--- src/rtl/forward_hazard_unit.sv ---
// EX-stage operand forwarding selects and load-use stall/bubble control for a
// 5-stage MIPS pipeline, driven from a private shadow of the ID/EX, EX/MEM and MEM/WB fields.
module forward_hazard_unit #(
   parameter int REG_BITS = 5,
   parameter int CNT_BITS = 16
) (
   input  logic                clock,
   input  logic                reset,
   input  logic                id_valid,
   input  logic [REG_BITS-1:0] id_rs,
   input  logic [REG_BITS-1:0] id_rt,
   input  logic [REG_BITS-1:0] id_dest,
   input  logic                id_regwrite,
   input  logic                id_memread,
   input  logic                flush,
   output logic [1:0]          fwd_a,
   output logic [1:0]          fwd_b,
   output logic                stall,
   output logic                bubble,
   output logic [CNT_BITS-1:0] stall_count
);

   localparam logic [1:0] SEL_RF  = 2'd0;
   localparam logic [1:0] SEL_MEM = 2'd1;
   localparam logic [1:0] SEL_WB  = 2'd2;
   localparam logic [CNT_BITS-1:0] CNT_ONE = {{(CNT_BITS-1){1'b0}}, 1'b1};

   // ID/EX shadow
   logic [REG_BITS-1:0] ex_rs_q, ex_rs_d;
   logic [REG_BITS-1:0] ex_rt_q, ex_rt_d;
   logic [REG_BITS-1:0] ex_dest_q, ex_dest_d;
   logic                ex_rw_q, ex_rw_d;
   logic                ex_mr_q, ex_mr_d;
   // EX/MEM and MEM/WB shadow
   logic [REG_BITS-1:0] mem_dest_q;
   logic                mem_rw_q;
   logic [REG_BITS-1:0] wb_dest_q;
   logic                wb_rw_q;
   logic [CNT_BITS-1:0] stall_count_q, stall_count_d;

   // EX/MEM has priority over MEM/WB; register 0 is never a forwarding source.
   function automatic logic [1:0] fwd_sel(
      input logic [REG_BITS-1:0] src,
      input logic [REG_BITS-1:0] m_dest,
      input logic                m_rw,
      input logic [REG_BITS-1:0] w_dest,
      input logic                w_rw
   );
      logic [1:0] sel;
      sel = SEL_RF;
      if (m_rw && (m_dest != '0) && (m_dest == src)) begin
         sel = SEL_MEM;
      end else if (w_rw && (w_dest != '0) && (w_dest == src)) begin
         sel = SEL_WB;
      end
      return sel;
   endfunction

   always_comb begin
      fwd_a = fwd_sel(ex_rs_q, mem_dest_q, mem_rw_q, wb_dest_q, wb_rw_q);
      fwd_b = fwd_sel(ex_rt_q, mem_dest_q, mem_rw_q, wb_dest_q, wb_rw_q);
   end

   // Both ID sources are compared even if the instruction ignores rt.
   always_comb begin
      stall  = id_valid & ex_mr_q & ex_rw_q & (ex_dest_q != '0) &
               ((ex_dest_q == id_rs) | (ex_dest_q == id_rt)) & ~flush;
      bubble = stall | flush | ~id_valid;
   end

   always_comb begin
      ex_rs_d   = id_rs;
      ex_rt_d   = id_rt;
      ex_dest_d = id_dest;
      ex_rw_d   = id_regwrite;
      ex_mr_d   = id_memread;
      if (bubble) begin
         ex_rs_d   = '0;
         ex_rt_d   = '0;
         ex_dest_d = '0;
         ex_rw_d   = 1'b0;
         ex_mr_d   = 1'b0;
      end
      stall_count_d = stall_count_q;
      if (stall && (stall_count_q != '1)) begin
         stall_count_d = stall_count_q + CNT_ONE;
      end
   end

   always_ff @(posedge clock) begin
      if (!reset) begin
         ex_rs_q       <= '0;
         ex_rt_q       <= '0;
         ex_dest_q     <= '0;
         ex_rw_q       <= 1'b0;
         ex_mr_q       <= 1'b0;
         mem_dest_q    <= '0;
         mem_rw_q      <= 1'b0;
         wb_dest_q     <= '0;
         wb_rw_q       <= 1'b0;
         stall_count_q <= '0;
      end else begin
         ex_rs_q       <= ex_rs_d;
         ex_rt_q       <= ex_rt_d;
         ex_dest_q     <= ex_dest_d;
         ex_rw_q       <= ex_rw_d;
         ex_mr_q       <= ex_mr_d;
         mem_dest_q    <= ex_dest_q;
         mem_rw_q      <= ex_rw_q;
         wb_dest_q     <= mem_dest_q;
         wb_rw_q       <= mem_rw_q;
         stall_count_q <= stall_count_d;
      end
   end

   assign stall_count = stall_count_q;

endmodule
--- config.mk ---
export PLATFORM = ihp-sg13g2
export DESIGN_NAME = forward_hazard_unit
export DESIGN_NICKNAME = d
export VERILOG_FILES = /design/src/rtl/forward_hazard_unit.sv
export SDC_FILE = /design/constraint.sdc
export NUM_CORES = 1
export LEC_CHECK = 0
export BUFFER_PORTS_ARGS = -buffer_cell sg13g2_buf_2
export CORE_MARGIN = 20
export CORE_UTILIZATION = 55
export CTS_CLUSTER_DIAMETER = 120
export DETAILED_ROUTE_END_ITERATION = 16
export GPL_TIMING_DRIVEN = 0
export PLACE_DENSITY = 0.8
export RECOVER_POWER = 50
export SYNTH_ARGS = -nofsm -noshare
export SYNTH_HDL_FRONTEND = slang
export SYNTH_SLANG_ARGS = --single-unit
export TNS_END_PERCENT = 20
--- constraint.sdc ---
create_clock -name clock -period 1.7 [get_ports clock]
set_input_delay 0.17 -clock clock [delete_from_list [all_inputs] [get_ports clock]]
set_output_delay 0.17 -clock clock [all_outputs]
set_load 0.02 [all_outputs]
### After elaboration in Yosys (flattened, before gate mapping)

Cells that the tools add are included.

* register bits: 45
* bits in latches: 0
* RAM bits: 0
* ROM bits: 0
* bits of input ports: 21
* output and inout port bits: 22
* word-level logic and storage cells: 44
* memories: 0

* $add $sub $neg: 1
* multipliers: 0
* div/mod/pow operators: 0
* magnitude comparators: 0
* equal/unequal tests: 7
* shift operators: 0
* muxes and demuxes: 4
* bitwise operators: 11
* reductions and logical operators: 11

Operators with widths (count)
* $eq A5 B5 Y1: 6
* $add A16 B1 Y16 const B: 1
* $ne A16 B16 Y1 const B: 1
* $reduce_bool A5 Y1: 3
* $mux W2: 4
* $logic_and A1 B1 Y1: 7
* $and A1 B1 Y1: 5
* $not A1 Y1: 3
* $or A1 B1 Y1: 3
* $reduce_or A2 Y1: 1

### Logic depth before layout (Yosys ltp)

Gate-level depths: netlist of the first run.

* depth in word-level cells: 8
* gate-level depth with buffers: 8
* gate-level depth less buffers: 5

### Worst setup path before layout of the first run

No wires, ideal clock.

* kind: reg2reg
* start point: reg stall_count_q[1], in the netlist stall_count[1]
* end point: reg stall_count_q[14], in the netlist stall_count[14]
* setup time: 0.122 ns
* data arrival time: 1.206 ns
* data required time: 1.578 ns
* setup slack: 0.372 ns
* cell stages (with the launch flop): 7
* path buffers: 1
* clock period less this slack: 1.328 ns
* cell sequence: dfrbpq_1 > and4_1 > buf_8 > and4_1 > nand3_1 > nor3_1 > mux2_1

* word-level cells in the longest chain between the ends: 2
* elaborated cells between the ends (all ways): 3
* classes of those cells: 1 x add/sub; 1 x eq/ne; 1 x reduce/logical

RTL lines
* start: declaration: RTL line 39 `logic [CNT_BITS-1:0] stall_count_q, stall_count_d;`
* start signal: assignment: RTL line 112 `stall_count_q <= stall_count_d;`
* parallel branches: the longest is 2 deep, another holds $add A16 B1 Y16

Several ways; the timed one is not identified.
A chain may end at the register's enable or synchronous reset.

### Worst setup path in the final report of the first run

* start point: reg ex_dest_q[1]
* end point: out bubble

* word-level cells in the longest chain between the ends: 6
* elaborated cells between the ends (all ways): 9
* classes of those cells: 2 x eq/ne; 6 x bitwise; 1 x reduce/logical

RTL lines
* start: declaration: RTL line 31 `logic [REG_BITS-1:0] ex_dest_q, ex_dest_d;`
* start signal: assignment: RTL line 105 `ex_dest_q <= ex_dest_d;`
* $eq A5 B5 Y1 / $reduce_bool A5 Y1 (equally long branches): RTL line 67, 66
* $or A1 B1 Y1 / $and A1 B1 Y1 (equally long branches): RTL line 67, 66
* $and A1 B1 Y1 (*): RTL line 66 `stall = id_valid & ex_mr_q & ex_rw_q & (ex_dest_q != '0) &`
* $and A1 B1 Y1 (*): RTL line 67 `((ex_dest_q == id_rs) | (ex_dest_q == id_rt)) & ~flush;`
* $or A1 B1 Y1 (*) (2 in a row): RTL line 68 `bubble = stall | flush | ~id_valid;`
* end: declaration: RTL line 19 `output logic bubble,`

Every way passes the cells marked *; elsewhere a longest branch is shown, timed or not.

==> impl_metrics.yaml, run 1 <==
outcome:
  outcome: "complete, no violations"
die:
  die-area_um2: 16500
  die_x_um: 128
  num_tap_cells: 0
  ios: 43
  core-area_um2: 7300
  floorplan.rows: 22
  fp.dieH_um: 128
  start_util: 0.588
sta:
  whs_ps: 86.5
  rsz0062_at_grt: "no"
  final.setup_skew_ps: 4.91
  max_slew_margin: 0.898
  final.period_utilization: 0.928
  hold_viol: 0
  timing.fmax_mhz: 634
  drv_fanout: 0
  finalSetupViolations: 0
  drv_slew: 0
  fin_crit_ps: 1580
  tightest_slew_ps: 256
worst_setup_path:
  critPathLaunch: "ex_dest_q[1]"
  reg2reg_setup_slack_ps: 260
  crit_path_max_incr_delay_ps: 200
  worstPathRequired_ps: 1530
  cp.arrival_ps: 1410
  r2r_start: "stall_count[0]"
  rr_endpoint: "stall_count[13]"
  crit_family: "buffers and inverters"
  path_max_fanout: 8
  cp_cell_sequence: "xor2_1 -> nor3_2 -> a22oi_1 -> buf_4 -> o21ai_1 -> buf_2 -> buf_8 -> buf_8 -> buf_8 -> buf_8"
  cp.depth: 10
  crit_path_start_kind: "register"
  cp-end-kind: "output pin"
  path_class: "reg2out"
  crit_path_end: "bubble"
  cp_common_cell: "buf_8"
  crit_slowest_cell: "dfrbpq_2"
  r2r_cells: 6
  path_buf_inv: 6
cells_and_area:
  antenna_cells: 0
  stdcell_area_um2: 5280
  final_cells: 355
  syn_to_final_growth_pct: 22.9
  nNetsFinal: 375
  drive_gt1_frac: 0.138
drt:
  drt_iter0_drc: 87
  via_per_inst: 5.13
  vias: 1820
  routed_wl_mm: 7.30
  antenna_left: 0
  first_pass_iters: 4
  drc: 0
  post_drt_wl_per_cell_um: 20.6
global_routing:
  antenna_found_initial: 0
  grt_pass1_wl_mm: 11.8
  grt-ovfl-total: 0
  grtUsagemetal4: 0
  gr-usage-metal2: 0.172
  grt_pass1_vias: 1943
  grt_max_degree: 9
  grt_use_total: 0.0657
  metal3_usage: 0.0995
  grt.busiest_layer: "Metal2"
power_and_ir_drop:
  ir_worst_vdd_uv: 3430
  powerDensity_nw_per_um2: 377
  leakage_nw: 152
clock_network:
  cts_tree: "built"
  ctsHoldBuffers: 0
  clock_path_buffers: 2
  clkSinkCount: 45
  clock_latency_ps: 230
  tritoncts.num_buffers: 9
  cts_root_buffer: "buf_4"
  clk_pin_slew_worst_paths_ps: 40
  htreeDepth: 3
yosys:
  avgSynthCellArea_um2: 17.4
  synth_simple_gate_area_frac: 0.248
  yosys.area.top_type_share: 0.514
  synth_compound_area_frac: 0.0152
  synth_area_leaders: "dfrbpq_1 (51%), xor2_1 (8.1%), mux2_1 (6.3%), nor3_1 (5.5%), and2_1 (5.1%)"
  synth_xor_area_frac: 0.101
  yosysMostFrequentCell: "dfrbpq_1"
  yosys_warnings: 1
  syn_area_um2: 4290
  synth_comb_area_leader: "simple AND/OR/NAND/NOR gates"
  synth_ff_type: "dfrbpq_1"
  synth.largest_area_cell: "dfrbpq_1"
  synthCells: 247
  ys_types: 26
  ys_seq_elements: 45
  synth.top_cells.by_count: "dfrbpq_1 (45), nor3_1 (26), and2_1 (24), inv_1 (24), xor2_1 (24)"
  muxShareOfSynthArea: 0.0634
  yosysSeqAreaShare: 0.514
placed_design:
  place_area_um2: 5060
  gp_congestion: 0.511
  dp_hpwl_mm: 5.68
  dp_cells: 342
  portBuffers: 41
hold_path:
  hold_path_class: "in2reg"
job:
  max_cap_viol_count: 0
==> layer usage <==
metal | share of wire | up-vias | routed length (um)
Metal4 | 0.015 | 0 | 112
Metal3 | 0.42 | 25 | 3100
Metal2 | 0.56 | 763 | 4090
Metal1 | - | 1032 | -
Metal5 | 0 | - | 0
==> through the flow <==
step | total power (W) | util | TNS [ps] | setup WS, ps
after floorplan | 0.00153 | - | 0 | 372
after global routing | 0.00205 | 0.722 | 0 | 6.74
after CTS | 0.00200 | 0.722 | 0 | 17.3
after detailed placement | 0.00157 | 0.692 | -70.2 | -70.2
final | 0.00199 | 0.722 | 0 | 122
after global placement | 0.00156 | 0.682 | 0 | 254
==> sequential cells by signal (all words and copies together), names as in the netlist <==
name and flops:
ex_dest_q 5, ex_mr_q 1, ex_rs_q 5, ex_rt_q 5, ex_rw_q 1, mem_dest_q 5, mem_rw_q 1, stall_count 16
wb_dest_q 5, wb_rw_q 1
==> report_power, final <==
group	internal [W]	total, W	switching (W)
logic	0.0000496	0.000109	0.0000596
registers	0.00145	0.00145	0.00000853
clock network	0.000200	0.000426	0.000226
total	0.00170	0.00199	0.000294
==> worst min-delay path: cells and delay by family <==
kind,cells,cell delay (ps)
buf+inv,2,90
simple gates,1,30
==> cell families after synthesis <==
kind of cell / Yosys count
AO/OA/AOI/OAI: 7
AND/OR/NAND/NOR: 112
XOR/XNOR: 30
flip-flops: 45
multiplexers: 15
buffers and inverters: 37
other: 1
==> cell type report <==
class                      instances  area, um2
clock inverter                     3       16.3
tie                               45        327
timing repair buffer              53        486
inverter                          24        131
sequential                        45       2210
fill                             345       2030
clock buffer                       9        131
multi-input combinational        164       1850
buffer                            12        122
==> what timing repair did <==
item / CTS / global route
gates cloned: 0 / 0
resized for setup: 14 / 5
setup buffers: 1 / 1
pin swaps: 1 / 5
endpoints found under the setup margin: 2 / 2
==> how the worst min path moves through the flow <==
stage / startpoint / to / slack (ps) / depth (start not counted)
2_1_floorplan: ex_rw_q / mem_rw_q / 250 / 1
3_3_place_gp: mem_rw_q / wb_rw_q / 270 / 1
3_5_place_dp: mem_rw_q / wb_rw_q / 270 / 1
4_1_cts: id_dest[1] / ex_dest_q[1] / 70 / 3
5_1_grt: id_regwrite / ex_rw_q / 60 / 3
6_report: id_dest[1] / ex_dest_q[1] / 90 / 3
==> cell usage in the layout (no fill, tap or decap), drive strengths merged <==
cell | synthesis | final
nor4 | 12 | 12
xor2 | 24 | 24
nor2b | 1 | 1
nand4 | 5 | 5
buf | 13 | 74
or3 | 1 | 1
nand3 | 7 | 7
a21oi | 2 | 2
a22oi | 1 | 1
and3 | 3 | 3
and4 | 3 | 3
inv | 24 | 27
or4 | 4 | 4
nand2 | 6 | 6
tiehi | 1 | 45
mux2 | 15 | 15
and2 | 24 | 24
nor3 | 27 | 27
dfrbpq | 45 | 45
xnor2 | 6 | 6
nand2b | 1 | 1
o21ai | 4 | 4
nor2 | 18 | 18
Note: power is estimated with default switching activity, not from simulation.
==> run 2, diff against run 1 <==
clock period = 2 ns   (was 1.7 ns; I/O delays follow)
==> run 2 against run 1 <==
Effect of this change:
- non-clock buffer count decreased by 1
- via count decreased by 0.82%
- sequential power decreased by 14%
- count of clock-buffer cells in the layout unchanged
- wire length decreased by 1.8%
- clock skew about the same
- sequential share of layout area increased by 0.56 points
- register-to-register slack improved by 250 ps
- sequential cell count unchanged
- die area unchanged
- critical path type unchanged
- critical endpoint unchanged
- largest cell class unchanged
- highest routed layer unchanged
==> impl_metrics.yaml, run 2 (synthesis results as in run 1) <==
global_routing:
  antenna_found_initial: 0
  grt_pass1_wl_mm: 11.6
  grt_pass1_vias: 1923
  grt_use_total: 0.0645
  grt_max_degree: 9
  grt-ovfl-total: 0
sta:
  drv_slew: 0
  hold_viol: 0
  fin_crit_ps: 1840
  timing.fmax_mhz: 544
  max_slew_margin: 0.900
  finalSetupViolations: 0
  whs_ps: 120
  fin_ws_ps: 162
  tightest_slew_ps: 250
  final.setup.tns_ps: 0
  final.period_utilization: 0.919
  drv_fanout: 0
  final.setup_skew_ps: 5.06
cells_and_area:
  largest_reg_flops: 16
  drive_gt1_frac: 0.127
  antenna_cells: 0
  nNetsFinal: 374
  syn_to_final_growth_pct: 21.1
  final_cell_mix: "tiehi (45), dfrbpq_1 (42), buf_1 (33)"
  fin_util: 0.712
  final_common_cell: "tiehi"
power_and_ir_drop:
  p_clk_frac: 0.214
  powerDensity_nw_per_um2: 323
  leakage_nw: 154
  power.share.combinational: 0.051
  power_switching_share: 0.147
  seq_power_share: 0.735
  p_total_w: 0.00168
  ir_worst_vdd_uv: 3100
  p_int_w: 0.00143
  switching_power_w: 0.000247
worst_setup_path:
  cp_cell_sequence: "xor2_1 -> nor3_2 -> a22oi_1 -> buf_2 -> buf_2 -> o21ai_1 -> buf_1 -> buf_4 -> buf_2 -> buf_2 -> buf_2"
  crit_path_start_kind: "register"
  cp.arrival_ps: 1640
  path_class: "reg2out"
  r2r_start: "ex_dest_q[0]"
  r2r_cells: 11
  reg2reg_setup_slack_ps: 510
  crit_family: "buffers and inverters"
  crit_path_end: "bubble"
  path_buf_inv: 7
  critPathLaunch: "ex_dest_q[0]"
  cp_common_cell: "buf_2"
  crit_path_max_incr_delay_ps: 210
  path_max_fanout: 8
  worstPathRequired_ps: 1800
  cp-end-kind: "output pin"
  rr_endpoint: "ex_rt_q[2]"
  cp.depth: 11
  crit_slowest_cell: "dfrbpq_1"
drt:
  wl_metal2_mm: 4.01
  maxUsedRoutingLayer: "Metal4"
  antenna_left: 0
  vias: 1805
  drc: 0
  wl_metal3_mm: 3.03
  routed_wl_mm: 7.17
  post_drt_wl_per_cell_um: 20.3
  first_pass_iters: 4
  drt_iter0_drc: 103
  wl_metal4_um: 129
  via_per_inst: 5.10
die:
  die-area_um2: 16500
  die_x_um: 128
  num_tap_cells: 0
  core-area_um2: 7300
  ios: 43
  fp.dieH_um: 128
  start_util: 0.588
  floorplan.rows: 22
clock_network:
  cts_tree: "built"
  tritoncts.num_buffers: 9
  clk_pin_slew_worst_paths_ps: 40
  cts_setup_buffers: 0
  clock_path_buffers: 2
  cts_root_buffer: "buf_4"
  clock_latency_ps: 230
  clkSinkCount: 45
  htreeDepth: 3
job:
  max_cap_viol_count: 0
placed_design:
  portBuffers: 41
  place_ws_ps: 170
  gp_congestion: 0.511
  dp_hpwl_mm: 5.68
hold_path:
  hold_path_class: "in2reg"
  whs_path_depth: 3
outcome:
  outcome: "complete, no violations"
run 2: per-layer routing:
layer	up-vias	global-route usage
Metal1	1032	-
Metal2	750	0.167
Metal3	23	0.0993
Metal4	0	0
Metal5	-	0
run 2: power groups by stage:
| stage | clock [W] | sequential [W] | combinational, W |
|---|---|---|---|
| floorplan | 0 | 0.00125 | 0.0000519 |
| global placement | 0 | 0.00125 | 0.0000755 |
| detailed placement | 0 | 0.00125 | 0.0000808 |
| CTS | 0.000374 | 0.00123 | 0.0000813 |
| global route | 0.000403 | 0.00123 | 0.0000966 |
| finish | 0.000360 | 0.00124 | 0.0000851 |
run 2: final cells by class:
type	count	area, um2
Buffer	13	114
Clock buffer	9	131
Clock inverter	3	16.3
Fill cell	359	2110
Inverter	24	131
Multi-Input combinational cell	164	1840
Sequential cell	45	2210
Tie cell	45	327
Timing Repair Buffer	51	426
run 2: tightest hold or removal path, stage by stage:
cell and delay (ps):
buf_2 60, inv_1 30, nor3_1 30
run 2: how the worst min path moves through the flow:
stage	from	to
floorplan	ex_rw_q	mem_rw_q
global placement	mem_rw_q	wb_rw_q
detailed placement	mem_rw_q	wb_rw_q
CTS	id_regwrite	ex_rw_q
global route	id_regwrite	ex_rw_q
finish	id_dest[1]	ex_dest_q[1]
run 2: repair_timing:
action                     CTS  global route
setup endpoints to repair    1             1
gates cloned                 0             0
hold buffers                 0             0
pin swaps                    0             1
resized for setup            1             7
run 2: metrics by stage:
step / std cells / instance area, um2
after floorplan: 291 / 4610
after global routing: 354 / 5200
after global placement: 332 / 4980
final: 354 / 5200
after CTS: 354 / 5210
after detailed placement: 342 / 5060
==> run 3, diff against run 2 <==
CELL_PAD_IN_SITES_DETAIL_PLACEMENT = 1   (was not set)
CELL_PAD_IN_SITES_GLOBAL_PLACEMENT = 2   (was not set)
CORE_UTILIZATION = 41   (was 55)
PLACE_DENSITY = 0.87   (was 0.8)
==> run 3 against run 2 <==
Effect of this change:
- wire length rose by 15%
- clock power rose by 2%
- clock skew is 0.51 ps higher
- worst setup slack worse by 41 ps
- sequential cell count unchanged
- final cell count unchanged
- maximum frequency shrank 2.2%
- global-route usage shrank 0.58 points
- die area increased by 23%
- critical path type unchanged
==> impl_metrics.yaml, run 3 (synthesis results as in run 1) <==
worst_setup_path:
  crit_path_max_incr_delay_ps: 220
  cp_cell_sequence: "xor2_1 -> nor3_1 -> a22oi_1 -> buf_2 -> buf_2 -> o21ai_1 -> buf_2 -> buf_4 -> buf_2 -> buf_4 -> buf_2"
  cp-end-kind: "output pin"
  path_class: "reg2out"
  crit_path_start_kind: "register"
  crit_slowest_cell: "dfrbpq_1"
  cp.arrival_ps: 1680
  cp_common_cell: "buf_2"
  path_buf_inv: 7
  worstPathRequired_ps: 1800
  path_max_fanout: 8
  crit_family: "buffers and inverters"
drt:
  wl_metal4_um: 86
  wl_metal2_mm: 4.76
  drc: 0
  vias: 1832
  wl_metal3_mm: 3.39
  via_per_inst: 5.18
  antenna_left: 0
  first_pass_iters: 4
  post_drt_wl_per_cell_um: 23.2
  drt_iter0_drc: 91
  routed_wl_mm: 8.23
clock_network:
  cts_root_buffer: "buf_4"
  htreeDepth: 3
  clkSinkCount: 45
  tritoncts.num_buffers: 9
  clock_latency_ps: 230
  clk_pin_slew_worst_paths_ps: 40
  clock_path_buffers: 2
  ctsHoldBuffers: 0
  cts_tree: "built"
die:
  num_tap_cells: 0
  die-area_um2: 20300
  ios: 43
  core-area_um2: 10000
  fp.dieH_um: 142
  die_x_um: 142
  floorplan.rows: 26
  start_util: 0.429
cells_and_area:
  syn_to_final_growth_pct: 21.0
  largest_reg_flops: 16
  antenna_cells: 0
  drive_gt1_frac: 0.119
  final_common_cell: "tiehi"
  final_cell_mix: "tiehi (45), dfrbpq_1 (44), buf_1 (33)"
  nNetsFinal: 374
placed_design:
  gp_congestion: 0.499
  dp_hpwl_mm: 6.72
  place_ws_ps: 90.9
  portBuffers: 41
outcome:
  outcome: "complete, no violations"
power_and_ir_drop:
  ir_worst_vdd_uv: 3220
  leakage_nw: 284
  powerDensity_nw_per_um2: 325
  p_total_w: 0.00169
hold_path:
  hold_path_class: "in2reg"
sta:
  fin_ws_ps: 121
  hold_viol: 0
  final.period_utilization: 0.940
  final.setup_skew_ps: 5.57
  rsz0062_at_grt: "no"
  drv_fanout: 0
  fin_crit_ps: 1880
  timing.fmax_mhz: 532
  final.setup.tns_ps: 0
  finalSetupViolations: 0
  drv_slew: 0
  tightest_slew_ps: 266
  max_slew_margin: 0.894
global_routing:
  antenna_found_initial: 0
  grt_use_total: 0.0587
  grt_max_degree: 9
  grt-ovfl-total: 0
  grt_pass1_vias: 2032
  grt_pass1_wl_mm: 13.0
job:
  max_cap_viol_count: 0
[run 3: report_power, final]
part / switching [W] / internal (W)
Combinational: 0.0000502 / 0.0000367
Sequential: 0.00000734 / 0.00123
Clock: 0.000197 / 0.000170
[run 3: timing repair]
item	CTS	global route
setup buffers	0	0
gates cloned	0	0
pin swaps	0	1
endpoints found under the setup margin	1	1
resized for setup	3	4
[run 3: stage by stage]
stage | utilization | hold slack, ps | cells | instance area (um2)
detailed placement | 0.506 | 276 | 342 | 5060
CTS | 0.521 | 104 | 354 | 5210
floorplan | - | 253 | 291 | 4610
global route | 0.519 | 92.5 | 354 | 5190
finish | 0.519 | 114 | 354 | 5190
global placement | 0.498 | 273 | 332 | 4980
[run 3: path summary, 6_finish.rpt]
path                                   start  slack (ps)              end  depth (start not counted)
worst min-delay path              id_dest[1]         110     ex_dest_q[1]                          3
worst min register to register      mem_rw_q         290          wb_rw_q                          1
worst max register to register  ex_dest_q[0]         470  stall_count[13]                          9
worst max-delay path            ex_dest_q[0]         120           bubble                         11
[run 3: worst min-delay path: stages]
cell,delay [ps]
buf_2,60
inv_1,30
nor3_1,30
[run 3: layout make-up]
cell class | instances | area (um2)
fillers | 717 | 4810
flip-flops and latches | 45 | 2210
multi-input cells | 164 | 1840
repair buffers | 51 | 430
tie cells | 45 | 327
clock buffers | 9 | 131
inverters | 24 | 131
plain buffers | 13 | 116
clock inverters | 3 | 16.3
[run 3: layer usage]
layer | vias to the layer above | part of all wire | GRT usage
Metal1 | 1030 | - | -
Metal2 | 786 | 0.58 | 0.157
Metal3 | 16 | 0.41 | 0.0867
Metal4 | 0 | 0.010 | 0
Metal5 | - | 0 | 0
